File: src/rtl/cipher_cfg_sequencer.sv
`default_nettype none
// ============================================================================
// Module   : cipher_cfg_sequencer
// Purpose  : Loads a config word into the dual-XOR cipher core's serial chain
//            (capturing the previous chain contents), settles, gates the
//            TX/RX keystream enables and re-seeds the core after a
//            programmable number of enabled TX cycles.
// Revision : 1.0  initial release
// ============================================================================
module cipher_cfg_sequencer #(
  parameter int CFG_W      = 66,
  parameter int SETTLE_CYC = 2,
  parameter int REKEY_INT  = 0,
  parameter int CNT_W      = 24
) (
  input  logic             clk,
  input  logic             rst_n,
  input  logic             cfg_valid,
  input  logic [CFG_W-1:0] cfg_data,
  output logic             cfg_ready,
  input  logic             run_req,
  input  logic             tx_req,
  input  logic             rx_req,
  input  logic             cfg_o,
  output logic             cfg_en,
  output logic             cfg_i,
  output logic             tx_en,
  output logic             rx_en,
  output logic [CFG_W-1:0] rb_data,
  output logic             rb_valid,
  output logic             busy,
  output logic [7:0]       rekey_cnt
);

  localparam int BIT_W = $clog2(CFG_W + 1);
  localparam logic [CNT_W-1:0] C_CNT_MAX = {CNT_W{1'b1}};
  // Interval target clipped to the counter range, so the counter saturating
  // at all-ones still produces a hit.
  localparam logic [CNT_W-1:0] C_REKEY_TGT =
    (64'(REKEY_INT) > ((64'd1 << CNT_W) - 64'd1)) ? C_CNT_MAX : CNT_W'(REKEY_INT);
  localparam logic C_REKEY_ON = (REKEY_INT != 0);

  typedef enum logic [1:0] {
    S_IDLE   = 2'd0,
    S_SHIFT  = 2'd1,
    S_SETTLE = 2'd2,
    S_RUN    = 2'd3
  } state_t;

  state_t             state_q,     state_d;
  logic [CFG_W-1:0]   shadow_q,    shadow_d;
  // Holds the bits not yet presented on cfg_i (bit 0 is already on cfg_i).
  logic [CFG_W-2:0]   shift_q,     shift_d;
  // Holds readback bits captured so far; the last bit comes straight from cfg_o.
  logic [CFG_W-2:0]   rb_shift_q,  rb_shift_d;
  logic [BIT_W-1:0]   bit_cnt_q,   bit_cnt_d;
  logic [3:0]         settle_q,    settle_d;
  logic [CNT_W-1:0]   int_cnt_q,   int_cnt_d;
  logic [7:0]         rekey_q,     rekey_d;
  logic [CFG_W-1:0]   rb_data_q,   rb_data_d;
  logic               rb_valid_q,  rb_valid_d;
  logic               cfg_en_q,    cfg_en_d;
  logic               cfg_i_q,     cfg_i_d;
  logic               tx_en_q,     tx_en_d;
  logic               rx_en_q,     rx_en_d;
  logic               cfg_ready_q, cfg_ready_d;
  logic               busy_q,      busy_d;

  logic accept;
  logic hit;
  logic reload;
  logic en_gate;

  // State and datapath registers with synchronous active-low reset.
  always_ff @(posedge clk) begin
    if (!rst_n) begin
      state_q     <= S_IDLE;
      shadow_q    <= '0;
      shift_q     <= '0;
      rb_shift_q  <= '0;
      bit_cnt_q   <= '0;
      settle_q    <= '0;
      int_cnt_q   <= '0;
      rekey_q     <= '0;
      rb_data_q   <= '0;
      rb_valid_q  <= 1'b0;
      cfg_en_q    <= 1'b0;
      cfg_i_q     <= 1'b0;
      tx_en_q     <= 1'b0;
      rx_en_q     <= 1'b0;
      cfg_ready_q <= 1'b0;
      busy_q      <= 1'b0;
    end else begin
      state_q     <= state_d;
      shadow_q    <= shadow_d;
      shift_q     <= shift_d;
      rb_shift_q  <= rb_shift_d;
      bit_cnt_q   <= bit_cnt_d;
      settle_q    <= settle_d;
      int_cnt_q   <= int_cnt_d;
      rekey_q     <= rekey_d;
      rb_data_q   <= rb_data_d;
      rb_valid_q  <= rb_valid_d;
      cfg_en_q    <= cfg_en_d;
      cfg_i_q     <= cfg_i_d;
      tx_en_q     <= tx_en_d;
      rx_en_q     <= rx_en_d;
      cfg_ready_q <= cfg_ready_d;
      busy_q      <= busy_d;
    end
  end

  // Next-state, shift/readback datapath, rekey counting and output enables.
  always_comb begin
    state_d    = state_q;
    shadow_d   = shadow_q;
    shift_d    = shift_q;
    rb_shift_d = rb_shift_q;
    bit_cnt_d  = bit_cnt_q;
    settle_d   = settle_q;
    rekey_d    = rekey_q;
    rb_data_d  = rb_data_q;
    rb_valid_d = 1'b0;
    cfg_en_d   = 1'b0;
    cfg_i_d    = 1'b0;
    reload     = 1'b0;

    accept = cfg_valid & cfg_ready_q;
    hit    = C_REKEY_ON && (state_q == S_RUN) && (int_cnt_q >= C_REKEY_TGT);

    case (state_q)
      S_IDLE, S_RUN: begin
        if (accept) begin
          // A host word always beats a pending rekey.
          shadow_d  = cfg_data;
          shift_d   = cfg_data[CFG_W-1:1];
          cfg_i_d   = cfg_data[0];
          cfg_en_d  = 1'b1;
          bit_cnt_d = '0;
          state_d   = S_SHIFT;
        end else if (hit) begin
          reload    = 1'b1;
          shift_d   = shadow_q[CFG_W-1:1];
          cfg_i_d   = shadow_q[0];
          cfg_en_d  = 1'b1;
          bit_cnt_d = '0;
          state_d   = S_SHIFT;
          if (rekey_q != 8'hFF) rekey_d = rekey_q + 8'd1;
        end else if ((state_q == S_RUN) && !run_req) begin
          state_d = S_IDLE;
        end
      end
      S_SHIFT: begin
        if (bit_cnt_q == BIT_W'(CFG_W - 1)) begin
          rb_data_d  = {cfg_o, rb_shift_q};
          rb_valid_d = 1'b1;
          settle_d   = '0;
          state_d    = S_SETTLE;
        end else begin
          rb_shift_d = {cfg_o, rb_shift_q[CFG_W-2:1]};
          shift_d    = {1'b0, shift_q[CFG_W-2:1]};
          cfg_i_d    = shift_q[0];
          cfg_en_d   = 1'b1;
          bit_cnt_d  = bit_cnt_q + 1'b1;
        end
      end
      S_SETTLE: begin
        if (settle_q == 4'(SETTLE_CYC - 1)) begin
          state_d = run_req ? S_RUN : S_IDLE;
        end else begin
          settle_d = settle_q + 4'd1;
        end
      end
      default: state_d = S_IDLE;
    endcase

    if (accept || reload) begin
      int_cnt_d = '0;
    end else if (tx_en_q && (int_cnt_q != C_CNT_MAX)) begin
      int_cnt_d = int_cnt_q + 1'b1;
    end else begin
      int_cnt_d = int_cnt_q;
    end

    // Enables stop as soon as the interval is used up so the reload edge
    // follows exactly REKEY_INT enabled TX cycles.
    en_gate = C_REKEY_ON && (int_cnt_d >= C_REKEY_TGT);
    tx_en_d = (state_q == S_RUN) && (state_d == S_RUN) && run_req && tx_req && !en_gate;
    rx_en_d = (state_q == S_RUN) && (state_d == S_RUN) && run_req && rx_req && !en_gate;

    cfg_ready_d = (state_d == S_IDLE) || (state_d == S_RUN);
    busy_d      = (state_d == S_SHIFT) || (state_d == S_SETTLE);
  end

  assign cfg_ready = cfg_ready_q;
  assign cfg_en    = cfg_en_q;
  assign cfg_i     = cfg_i_q;
  assign tx_en     = tx_en_q;
  assign rx_en     = rx_en_q;
  assign rb_data   = rb_data_q;
  assign rb_valid  = rb_valid_q;
  assign busy      = busy_q;
  assign rekey_cnt = rekey_q;

endmodule
`default_nettype wire

File: config.mk
export PLATFORM = asap7
export DESIGN_NAME = cipher_cfg_sequencer
export DESIGN_NICKNAME = d
export VERILOG_FILES = /design/src/rtl/cipher_cfg_sequencer.sv
export SDC_FILE = /design/constraint.sdc
export NUM_CORES = 1
export LEC_CHECK = 0
export BUFFER_PORTS_ARGS = -buffer_cell BUFx2_ASAP7_75t_R
export CAP_MARGIN = 20
export CORE_MARGIN = 2.5
export CORE_UTILIZATION = 50
export CORNER = BC
export DETAILED_ROUTE_END_ITERATION = 7
export GPL_TIMING_DRIVEN = 0
export PLACE_DENSITY = 0.73
export SETUP_SLACK_MARGIN = 10.0
export SYNTH_ARGS = -nofsm -noshare
export SYNTH_HDL_FRONTEND = slang
export SYNTH_SLANG_ARGS = --single-unit
File: constraint.sdc
# times in ps, capacitances in fF
create_clock -name clk -period 200 [get_ports clk]
set_input_delay 20 -clock clk [delete_from_list [all_inputs] [get_ports clk]]
set_output_delay 20 -clock clk [all_outputs]
set_load 2 [all_outputs]
# Word level (Yosys, flattened, before mapping)
# Index checks and enable logic that the tools add are counted.
[word_totals]
output_inout_bits = 81
wordCells = 69
ram_bits = 0
input_bits = 73
rom_bits = 0
regBits = 216
latch_bits = 0
memories = 0
[op_classes]
n_mux = 22
n_addsub = 2
n_mul = 0
reduce_logical = 18
bitwise_logic = 2
n_div = 0
eq_ne = 12
n_lt_le_gt_ge = 0
shift = 0
[ops]
columns = ["cell", "count"]
rows = [
  ["2-to-1 mux 65 bit", 2],
  ["one-hot mux 65 bit (2 select lines)", 1],
  ["2-to-1 mux 7 bit", 2],
  ["one-hot mux 7 bit (2 select lines)", 1],
  ["2-to-1 mux 2 bit", 5],
  ["== test 2 bit, second input constant", 4],
  ["2-to-1 mux 4 bit", 2],
  ["!= test 2 bit, second input constant", 4],
  ["one-hot mux 4 bit (2 select lines)", 1],
  ["adder 7 x 1 -> 7 bit, second input constant", 1],
  ["== test 7 bit, second input constant", 1],
  ["one-hot mux 2 bit (3 select lines)", 1],
  ["AND reduction 2 bit", 3],
  ["AND reduction 3 bit", 2],
  ["logical AND 1 bit", 5],
  ["2-to-1 mux 1 bit", 5],
  ["adder 4 x 1 -> 4 bit, second input constant", 1],
  ["== test 2 x 1 -> 1 bit, second input constant", 2],
  ["== test 4 x 1 -> 1 bit, second input constant", 1],
  ["logical NOT 2 bit", 2],
  ["one-hot mux 1 bit (2 select lines)", 2],
  ["nonzero test 2 bit", 2],
  ["logical OR 1 bit", 2],
  ["OR reduction 2 bit", 1],
  ["other kinds (3)", 3],
]

# Depth between registers and ports, before layout
# Gate-level depths: netlist of the first run.
[depth]
depth_word = 9
ltp_mapped = 8
mapped_depth_nobuf = 4

# Worst setup path before layout of the first run
# Ideal clock, no wire load.
[synth_path]
path_type = "reg2reg"
from = "reg bit_cnt_q[2]"
to = "reg shift_q[34]"
n_path_buf = 2
setup_slack_ps = -2.8
t_arrival_ps = 187.7
required_ps = 184.9
setup_ps = 15.1
period_less_slack_ps = 202.8
stages_incl_launch_ff = 7
cell_sequence = "DFFHQNx1 AND4x2 AND3x1 BUFx2 BUFx2 OA211x2 OA21x2"
[synth_via]
elab_chain_len = 3
[synth_rtl]
columns = ["item", "line_no", "source"]
rows = [
  ["start: declaration", "56", "logic [BIT_W-1:0] bit_cnt_q, bit_cnt_d;"],
  ["start signal: assignment", "98", "bit_cnt_q <= bit_cnt_d;"],
  ["== test 7 bit", "154", "if (bit_cnt_q == BIT_W'(CFG_W - 1)) begin"],
  ["!= test 2 bit (no line)", "-", ""],
  ["AND reduction 3 bit (no line)", "-", ""],
  ["end signal: assignment", "96", "shift_q <= shift_d;"],
  ["end: declaration", "53", "logic [CFG_W-2:0] shift_q, shift_d;"],
]
# Every way passes these cells.
# A chain may end at the register's enable or synchronous reset.

# Final worst setup path of the first run
[layout_path]
from = "reg bit_cnt_q[5]"
to = "reg shift_q[7]"
# Same word-level chain as after synthesis.

==> results of run 1 <==
-- cells in the mapped netlist, drive strengths merged, types with 4 or more instances --
library cell and number:
AND2 7, BUF 106, OA211 132, OR5 4
OAI22 66, AO21 70, AO32 66, AND4 7
NAND2 6, XOR2 4, OA21 68, AOI21 5
INV 213, NOR2 4, OAI21 4, DFFHQN 216
AND3 12
-- final cells by class --
cell class                      count  area, um^2
Fill cell                        1275        87.4
Sequential cell                   216        63.0
Multi-Input combinational cell    466        53.2
Timing Repair Buffer              390        30.0
Buffer                            105        11.8
Inverter                          213        9.36
Clock buffer                       42        6.39
Tap cell                          120        3.50
Tie cell                            8       0.350
Clock inverter                      1      0.0729
-- how the worst max path moves through the flow --
stage          slack, ps        endpoint  cells past startpoint
5_1_grt                2      shift_q[7]                      7
4_1_cts                8     rb_data[53]                      7
6_report               3      shift_q[7]                      7
2_1_floorplan          6     rb_data[15]                      7
3_3_place_gp         -15  rb_shift_q[63]                      7
3_5_place_dp         -17  rb_shift_q[63]                      7
-- per-layer routing --
metal	vias to the layer above	GRT usage, %	wire [um]
M7	-	0	0
M6	0	0	0
M5	0	2.26	139
M4	135	2.94	380
M3	757	16.7	1580
M2	5718	17.8	1170
M1	4333	-	-
-- worst register-to-register path: stages, from the launching register on --
cell and delay, ps:
DFFHQNx1_ASAP7_75t_R 43, AND4x2_ASAP7_75t_R 33, BUFx6f_ASAP7_75t_R 15, NAND3x2_ASAP7_75t_R 13
BUFx6f_ASAP7_75t_R 23, BUFx6f_ASAP7_75t_R 19, AO32x1_ASAP7_75t_R 26, OA21x2_ASAP7_75t_R 17
-- placed cells by master, fill, tap and decap left out, types with 4 or more instances in the layout --
cell,netlist,routed
BUFx6f_ASAP7_75t_R,5,27
AO21x1_ASAP7_75t_R,70,70
OR5x1_ASAP7_75t_R,4,4
BUFx8_ASAP7_75t_R,0,22
BUFx3_ASAP7_75t_R,6,36
BUFx2_ASAP7_75t_R,89,417
BUFx12f_ASAP7_75t_R,6,16
AOI21x1_ASAP7_75t_R,5,5
NAND2x1_ASAP7_75t_R,6,5
AO32x1_ASAP7_75t_R,66,66
DFFHQNx1_ASAP7_75t_R,216,215
AND4x1_ASAP7_75t_R,6,6
OA211x2_ASAP7_75t_R,132,132
AND3x1_ASAP7_75t_R,12,11
TIELOx1_ASAP7_75t_R,1,8
INVx1_ASAP7_75t_R,212,211
BUFx4f_ASAP7_75t_R,0,12
OAI22x1_ASAP7_75t_R,66,66
AND2x2_ASAP7_75t_R,7,6
BUFx12_ASAP7_75t_R,0,4
OA21x2_ASAP7_75t_R,68,68
OAI21x1_ASAP7_75t_R,4,4
XOR2x2_ASAP7_75t_R,4,4
-- timing repair --
action                     4_1_cts  5_1_grt
hold buffers                   209        6
hold endpoints to repair        75        6
resized for setup               71       35
setup endpoints to repair      187      182
setup buffers                   16        7
cloned                           4        3
pin swaps                        4        5
-- power by group --
| group | switching (uW) | leakage [uW] | internal, uW | total (uW) |
|---|---|---|---|---|
| combinational | 308 | 0.0806 | 408 | 715 |
| sequential | 56.8 | 0.0355 | 1790 | 1850 |
| clock | 581 | 0.00545 | 795 | 1380 |
-- cells by family (layout without fill, tap and decap cells) --
family                 Yosys count  after routing  synth area share (%)
buffers and inverters          319            751                  13.9
AO/OA/AOI/OAI                  413            413                  35.1
AND/OR/NAND/NOR                 49             49                  3.70
XOR/XNOR                         4              4                 0.477
other                            1              8                0.0325
flip-flops                     216            216                  46.8
-- metrics by stage --
step	cells	hold WS [ps]	setup slack, ps
2_1_floorplan	1009	20.1	6.27
3_3_place_gp	1274	32.6	-15.3
3_5_place_dp	1274	32.5	-16.5
4_1_cts	1546	0.278	8.28
5_1_grt	1561	0.0584	1.96
6_report	1561	2.85	3.41
-- registers in the layout (all words and copies together), names as in the netlist --
signal and count:
cfg_i 1, rb_data 66, rb_shift_q 65, bit_cnt_q 7
state_q 2, busy 1, rb_valid 1, cfg_ready 1
cfg_en 1, tx_en 1, shift_q 65, settle_q 4
rx_en 1
==> run metrics, run 1 <==
flop2flop setup slack=3 ps; CP Launch Point=bit_cnt_q[5]; GPL Wtd Cong=0.569; end of the worst register-to-register path=shift_q[7]; area of the die=458 um^2; number of levels the H-tree was split into=1; Layout Nets=1,498; final routed DRC violation total=0; CTS tree=built; most frequent cell on the critical path=BUFx6f_ASAP7_75t_R; Starting Density=50.7%; WP data required=264 ps; source-to-sink clock delay at the later pin of the worst-skew pair=70 ps; Max Clk Rate=5090 MHz; detail-routed via count per cell=7.01; Top Family by Delay on Critical Path=buffers and inverters; Area growth, synth to finish=32.1%; Seq cells post-synth=216; total routed wirelength=3260 um; share of the core filled with cells=67.0%; Max stage delay cell, worst path=DFFHQNx1_ASAP7_75t_R; CTS sink cnt=216; top flip-flop cell by instance count after synthesis=DFFHQNx1_ASAP7_75t_R; # diodes=0; via count of the first global-routing pass=10,100; unrepaired setup endpoints after global routing=true; maximum clock skew at final layout=4.43 ps; crit path time final=197 ps; cts bufs inserted=25; final design area excluding fillers=178 um^2; count of endpoints failing setup in the final report=0; wire length of the first global-routing pass=5060 um; largest stage delay on the critical path=43 ps; type of destination of the critical path=register; TritonRoute pass-1 iters=6; Mapped Cells=1,002; standard cell core area=265 um^2; R2R depth=7; die height=21.4 um; number of different library cells in the post-synthesis netlist=31; buffer and inverter count on the worst path=3; status=complete, no violations; Pleak=0.122 uW; pin count of the biggest net entering global routing=14; area of the mapped netlist=134 um^2; worst reg2reg startpoint=bit_cnt_q[5]; total number of vias=10,900; biggest area contributors in the synthesized netlist=DFFHQNx1_ASAP7_75t_R (47%), OA211x2_ASAP7_75t_R (11%), OAI22x1_ASAP7_75t_R (7.2%); remaining max-slew budget at the tightest pin=83.4%; worst vdd rail ir drop=15.5 mV; DP HPWL=2160 um; clock tree root driver cell=BUFx4_ASAP7_75t_R; total routing resource utilization after global routing=8.18%; number of port buffers=145; number of maximum-capacitance violations=0; Fin Setup TNS=0 ps; fraction of layout instances using a drive strength above 1=52.8%; DRT iter0 DRCs=317; worst min-delay path startpoint=cfg_data[63]; post-detailed-route wirelength per cell=2.09 um; critical path startpoint category=register; count of pins on the block boundary=154; Worst Path Class, Setup=reg -> reg; number of instances on the worst hold path=5; Die Wd=21.4 um; fraction of the yosys area taken by sequential cells=46.8%; worst-path cell chain=AND4x2, BUFx6f, NAND3x2, BUFx6f, BUFx6f, AO32x1, OA21x2; Antenna Nets Post-Route=0; max-slew violation total from the final report=0; number of hold-slack violations in the final timing report=0; number of warning messages in the yosys log=1; Synth async-reset ratio=0%; Total Power=3940 uW; worst-margin pin slew=53.2 ps; Cell Area, Placed=149 um^2; portion of the clock cycle consumed by the worst path in the final layout=98.3%; worst hold path endpoint=shift_q[62]; proportion of netlist area held by the largest area contributor=46.8%; overflow left after global routing=0; largest fanout of any net on the critical path=10; average footprint of a synthesized cell=0.134 um^2; maximum root-to-sink buffer count=3; Clk pin slew, worst setup/hold paths=13 ps; pwr dens=22,200 nW/um^2; cell accounting for the most synthesized area=DFFHQNx1_ASAP7_75t_R; HP Class=in -> reg; cell row count=60; crit path DAT=260 ps
No activity file was read; power rests on OpenSTA's default activity.
==> run 2, diff against run 1 <==
==> constraint.sdc (replaced) <==
# times in ps, capacitances in fF
create_clock -name clk -period 200 [get_ports clk]
set_input_delay 40 -clock clk [delete_from_list [all_inputs] [get_ports clk]]
set_output_delay 40 -clock clk [all_outputs]
set_load 2 [all_outputs]
==> run metrics, run 2 (synthesized netlist as in run 1, its figures left out) <==
status=complete, no violations; Cell Area, Placed=149 um^2 (unchanged); CTS tree=built; TritonRoute pass-1 iters=4 (-2); pwr dens=23,000 nW/um^2 (+3.7%); cell row count=60 (unchanged); total routing resource utilization after global routing=7.55% (-0.63 points); HP Class=in -> reg; cell internal pwr=2940 uW (-1.7%); clock tree root driver cell=BUFx4_ASAP7_75t_R; count of endpoints failing setup in the final report=0 (unchanged); unrepaired setup endpoints after global routing=true; type of destination of the critical path=register; number of flip-flops in the largest register=66 (unchanged); most frequent standard cell in the layout excluding fill and tap cells=BUFx2_ASAP7_75t_R; source-to-sink clock delay at the later pin of the worst-skew pair=70 ps (about the same); total routed wirelength=3020 um (-7.6%); crit path time final=196 ps (-0.332 ps); top library cells by usage in the layout, fill and taps aside=BUFx2_ASAP7_75t_R (278), DFFHQNx1_ASAP7_75t_R (215), INVx1_ASAP7_75t_R (211); Pleak=0.117 uW (-3.7%); number of port buffers=145 (unchanged); Max Clk Rate=5100 MHz (+0.17%); Max stage delay cell, worst path=DFFHQNx1_ASAP7_75t_R; cts bufs inserted=25 (unchanged); critical path startpoint category=register; worst vdd rail ir drop=15.5 mV (-0.26%); post-placement worst setup slack=-16.5 ps (unchanged); switching component of the power=921 uW (-2.6%); final instance count without filler cells=1,428 (-8.5%); maximum clock skew at final layout=4.68 ps (+0.253 ps); flop2flop setup slack=4 ps (about the same); end of the worst register-to-register path=shift_q[43]; Clk pin slew, worst setup/hold paths=13 ps (about the same); proportion of power drawn by flip-flops and latches=47.8% (+0.9 points); total number of vias=10,200 (-7.2%); Clock power frac=35.5% (+0.6 points); Fin Setup TNS=0 ps (unchanged); final routed DRC violation total=0 (unchanged); count of pins on the block boundary=154 (unchanged); worst-margin pin slew=54.2 ps (+1.04 ps); wire length of the first global-routing pass=4680 um (-7.6%); pin count of the biggest net entering global routing=14 (unchanged); largest fanout of any net on the critical path=10 (unchanged); R2R depth=7 (unchanged); number of hold-slack violations in the final timing report=0 (unchanged); # diodes=0 (unchanged); crit path DAT=261 ps (about the same); combinational power share=16.6% (-1.6 points); remaining max-slew budget at the tightest pin=83.1% (-0.33 points); DP HPWL=2160 um (unchanged); area of the die=458 um^2 (unchanged); max-slew violation total from the final report=0 (unchanged); GPL Wtd Cong=0.569 (unchanged); maximum root-to-sink buffer count=3 (unchanged); setup slack after layout=3.74 ps (+0.332 ps); worst-path cell chain=AND4x2, BUFx6f, NAND3x2, BUFx6f, BUFx12f, AO32x1, OA21x2; most frequent cell on the critical path=BUFx6f_ASAP7_75t_R; standard cell core area=265 um^2 (unchanged); Area growth, synth to finish=25.0%; overflow left after global routing=0 (unchanged); number of instances on the worst hold path=3 (-2); number of maximum-capacitance violations=0 (unchanged); Die Wd=21.4 um (unchanged); die height=21.4 um (unchanged); Layout Nets=1,365 (-8.9%); DRT iter0 DRCs=300 (-5.4%); worst hold path endpoint=rb_shift_q[64]; detail-routed via count per cell=7.11 (+1.4%); worst min-delay path startpoint=cfg_o; post-detailed-route wirelength per cell=2.11 um (+1.0%); Worst Path Class, Setup=reg -> reg; worst reg2reg startpoint=bit_cnt_q[5]; Antenna Nets Post-Route=0 (unchanged); CTS sink cnt=216 (unchanged); fraction of layout instances using a drive strength above 1=48.0% (-4.8 points); WP data required=265 ps (about the same); largest stage delay on the critical path=44 ps (about the same); switching share of power=23.8% (-0.17 points); final design area excluding fillers=168 um^2 (-5.4%); placed insts=1,274 (unchanged); number of levels the H-tree was split into=1 (unchanged); via count of the first global-routing pass=9,230 (-8.3%); portion of the clock cycle consumed by the worst path in the final layout=98.1% (-0.17 points); Starting Density=50.7% (unchanged)
[run 2: power by group through the flow]
stage	clock [uW]	sequential, uW	combinational [uW]
after floorplan	0	1890	481
after global placement	0	1900	561
after detailed placement	0	1900	564
after CTS	1380	1850	621
after global routing	1440	1850	671
final	1370	1850	643
[run 2: through the flow]
stage | util (%) | hold WS (ps) | power [uW]
final | 63.4 | 4.57 | 3860
after global placement | 56.2 | 34.9 | 2460
after floorplan | - | 34.3 | 2370
after CTS | 62.3 | 3.08 | 3850
after global routing | 63.4 | 0.0111 | 3960
after detailed placement | 56.2 | 35.0 | 2460
[run 2: cell type report]
cell class	instances	area (um^2)
Fill cell	1357	96.9
Clock inverter	1	0.0729
Inverter	213	9.36
Tap cell	120	3.50
Timing Repair Buffer	256	20.0
Buffer	106	12.2
Clock buffer	42	6.39
Multi-Input combinational cell	466	53.2
Tie cell	8	0.350
Sequential cell	216	63.0
[run 2: timing repair]
action | 4_1_cts | 5_1_grt
gates resized for setup | 71 | 46
setup endpoints to repair | 188 | 180
pin swaps | 4 | 17
hold buffers | 77 | 0
gates cloned | 4 | 7
endpoints found under the hold margin | 72 | 0
setup buffers | 17 | 6
[run 2: critical path: cells and delay by family (launching register included)]
kind	cells	cell delay [ps]
AO/OA/AOI/OAI	2	39
flip-flops	1	44
AND/OR/NAND/NOR	2	48
buffers and inverters	3	54
[run 2: worst max-delay path by stage]
stage	slack, ps	from	to	cells after the start
after global placement	-15	state_q[0]	rb_shift_q[63]	7
after detailed placement	-17	state_q[0]	rb_shift_q[63]	7
after global routing	2	bit_cnt_q[5]	shift_q[26]	7
after CTS	8	bit_cnt_q[5]	rb_data[53]	7
final	4	bit_cnt_q[5]	shift_q[43]	7
after floorplan	6	bit_cnt_q[2]	rb_data[15]	7
[run 2: metal layers]
metal | wire (um) | vias up | GRT usage, % | share of wire (%)
M4 | 335 | 110 | 2.72 | 11
M3 | 1400 | 613 | 14.6 | 46
M2 | 1160 | 5362 | 17.4 | 38
M7 | 0 | - | 0 | 0
M1 | - | 4067 | - | -
M5 | 125 | 0 | 2.11 | 4.1
M6 | 0 | 0 | 0 | 0
==> run 3, diff against run 2 <==
--- a/config.mk
+++ b/config.mk
@@ -7,6 +7,7 @@
 export LEC_CHECK = 0
 export BUFFER_PORTS_ARGS = -buffer_cell BUFx2_ASAP7_75t_R
 export CAP_MARGIN = 20
+export CORE_ASPECT_RATIO = 1.1
 export CORE_MARGIN = 2.5
 export CORE_UTILIZATION = 50
 export CORNER = BC
==> run metrics, run 3 (synthesized netlist as in run 1, its figures left out) <==
Area growth, synth to finish=23.3%; clock tree root driver cell=BUFx4_ASAP7_75t_R; final routed DRC violation total=0 (unchanged); post-placement worst setup slack=-15.9 ps (+0.620 ps); Starting Density=51.7% (+0.92 points); critical path startpoint category=register; count of pins on the block boundary=154 (unchanged); cts bufs inserted=25 (unchanged); final instance count without filler cells=1,423 (-0.35%); maximum root-to-sink buffer count=3 (unchanged); Max Clk Rate=5260 MHz (+3.2%); detail-routed via count per cell=7.10 (-0.18%); TritonRoute pass-1 iters=4 (unchanged); DRT iter0 DRCs=388 (+29%); worst hold path endpoint=state_q[1]; fraction of layout instances using a drive strength above 1=47.7% (-0.28 points); portion of the clock cycle consumed by the worst path in the final layout=95.0% (-3.1 points); total routed wirelength=3000 um (-0.66%); most frequent cell on the critical path=BUFx6f_ASAP7_75t_R; largest stage delay on the critical path=39 ps (-5 ps); CP Launch Point=state_q[0]; # diodes=0 (unchanged); overflow left after global routing=0 (unchanged); GPL Wtd Cong=0.535 (-5.9%); Antenna Nets Post-Route=0 (unchanged); Layout Nets=1,356 (-0.66%); crit path DAT=255 ps (-6 ps); Max stage delay cell, worst path=DFFHQNx1_ASAP7_75t_R; post-detailed-route wirelength per cell=2.11 um (-0.31%); cell internal pwr=2910 uW (-0.97%); worst-path cell chain=BUFx6f, XOR2x2, OR3x2, BUFx6f, OA211x2, OA21x2; setup slack after layout=9.91 ps (+6.17 ps); unrepaired setup endpoints after global routing=true; standard cell core area=260 um^2 (-1.8%); switching component of the power=922 uW (+0.15%); DP HPWL=2100 um (-2.5%); total routing resource utilization after global routing=7.37% (-0.18 points); area of the die=458 um^2 (about the same); Die Wd=20.6 um (-3.6%); number of levels the H-tree was split into=1 (unchanged); HP Class=in -> reg; flop2flop setup slack=10 ps (+6 ps); pin count of the biggest net entering global routing=13 (-1); worst reg2reg startpoint=state_q[0]; top library cells by usage in the layout, fill and taps aside=BUFx2_ASAP7_75t_R (290), DFFHQNx1_ASAP7_75t_R (215), INVx1_ASAP7_75t_R (211); number of fill cells=1,342 (-1.1%); status=complete, no violations; count of endpoints failing setup in the final report=0 (unchanged); crit path time final=190 ps (-6.17 ps); CTS sink cnt=216 (unchanged); number of flip-flops in the largest register=66 (unchanged); die height=22.2 um (+3.7%); R2R depth=6 (-1); buffer and inverter count on the worst path=2 (-1); Pleak=0.111 uW (-5.2%); number of hold-slack violations in the final timing report=0 (unchanged); share of the core filled with cells=63.7% (+0.24 points); max-slew violation total from the final report=0 (unchanged); number of maximum-capacitance violations=0 (unchanged); end of the worst register-to-register path=shift_q[49]; via count of the first global-routing pass=9,105 (-1.4%); maximum clock skew at final layout=6.17 ps (+1.49 ps); type of destination of the critical path=register; number of port buffers=145 (unchanged); worst-margin pin slew=57.9 ps (+3.73 ps); Clock power frac=35.2% (-0.3 points); proportion of power drawn by flip-flops and latches=48.1% (+0.3 points); Clk pin slew, worst setup/hold paths=12 ps (about the same); combinational power share=16.7% (about the same); total number of vias=10,100 (-0.53%); largest fanout of any net on the critical path=10 (unchanged); placed insts=1,278 (+0.31%); Worst Path Class, Setup=reg -> reg; number of instances on the worst hold path=3 (unchanged); wire length of the first global-routing pass=4550 um (-2.8%); pwr dens=23,100 nW/um^2 (+0.71%); WP data required=265 ps (about the same); most frequent standard cell in the layout excluding fill and tap cells=BUFx2_ASAP7_75t_R; remaining max-slew budget at the tightest pin=81.9% (-1.2 points); CTS tree=built; worst min-delay path startpoint=rst_n; Top Family by Delay on Critical Path=compound AO/OA/AOI/OAI gates; worst vdd rail ir drop=12.3 mV (-21%); cell row count=62 (+3.3%); source-to-sink clock delay at the later pin of the worst-skew pair=71 ps (about the same); switching share of power=24.0% (+0.20 points); Total Power=3830 uW (-0.70%)
## run 3: cell count changes in the layout (fill, tap and decap cells not counted)
cell                      previous run  this run
BUFx6f_ASAP7_75t_R                  34        19
BUFx2_ASAP7_75t_R                  278       290
BUFx12f_ASAP7_75t_R                 14         8
INVx3_ASAP7_75t_R                    2         0
BUFx4f_ASAP7_75t_R                  11        10
CKINVDCx6p67_ASAP7_75t_R             0         1
INVx4_ASAP7_75t_R                    0         1
NOR3x1_ASAP7_75t_R                   2         1
NOR3x2_ASAP7_75t_R                   0         1
OR3x2_ASAP7_75t_R                    1         2
## run 3: cell type report
| type | count | area (um^2) | area share (%) |
|---|---|---|---|
| Tie cell | 8 | 0.350 | 0.211 |
| Timing Repair Buffer | 246 | 18.8 | 11.3 |
| Buffer | 106 | 10.6 | 6.42 |
| Inverter | 213 | 9.37 | 5.66 |
| Tap cell | 124 | 3.62 | 2.18 |
| Clock inverter | 1 | 0.350 | 0.211 |
| Sequential cell | 216 | 63.0 | 38.0 |
| Multi-Input combinational cell | 467 | 53.5 | 32.3 |
| Clock buffer | 42 | 6.17 | 3.72 |
## run 3: how the worst max path moves through the flow
stage | endpoint | slack (ps) | cells past startpoint
6_report | shift_q[49] | 10 | 6
5_1_grt | rb_data[54] | 7 | 6
4_1_cts | rb_data[63] | 8 | 7
3_5_place_dp | rb_shift_q[62] | -16 | 7
3_3_place_gp | shift_q[0] | -15 | 6
2_1_floorplan | rb_data[15] | 6 | 7
## run 3: metal layers
layer	GRT usage, %	routed length [um]	part of all wire, %
M5	2.22	140	4.7
M4	2.49	293	9.8
M6	0	0	0
M7	0	0	0
M3	14.9	1430	48
M2	16.1	1140	38
## run 3: metrics by stage
stage | cell area, um^2 | hold WS (ps) | setup TNS, ps
final | 166 | 4.95 | 0
after global routing | 166 | 2.55 | 0
after CTS | 164 | 1.00 | 0
after detailed placement | 149 | 35.1 | -1699
after global placement | 149 | 34.9 | -1651
after floorplan | 135 | 34.3 | 0
## run 3: timing repair
item | in CTS | in global routing
hold buffers | 76 | 1
hold endpoints to repair | 72 | 1
setup buffers | 17 | 0
setup endpoints to repair | 187 | 133
cloned | 2 | 6
gates resized for setup | 38 | 34
pin swaps | 4 | 8
## run 3: power groups by stage
stage	Sequential, uW	Clock (uW)	Combinational, uW
final	1840	1350	639
after global routing	1850	1410	667
after CTS	1850	1370	621
after detailed placement	1900	0	563
after global placement	1900	0	561
after floorplan	1890	0	481
## run 3: tightest hold or removal path, cell delays in order
cell and delay, ps:
BUFx2_ASAP7_75t_R 13, INVx1_ASAP7_75t_R 23, OAI21x1_ASAP7_75t_R 9
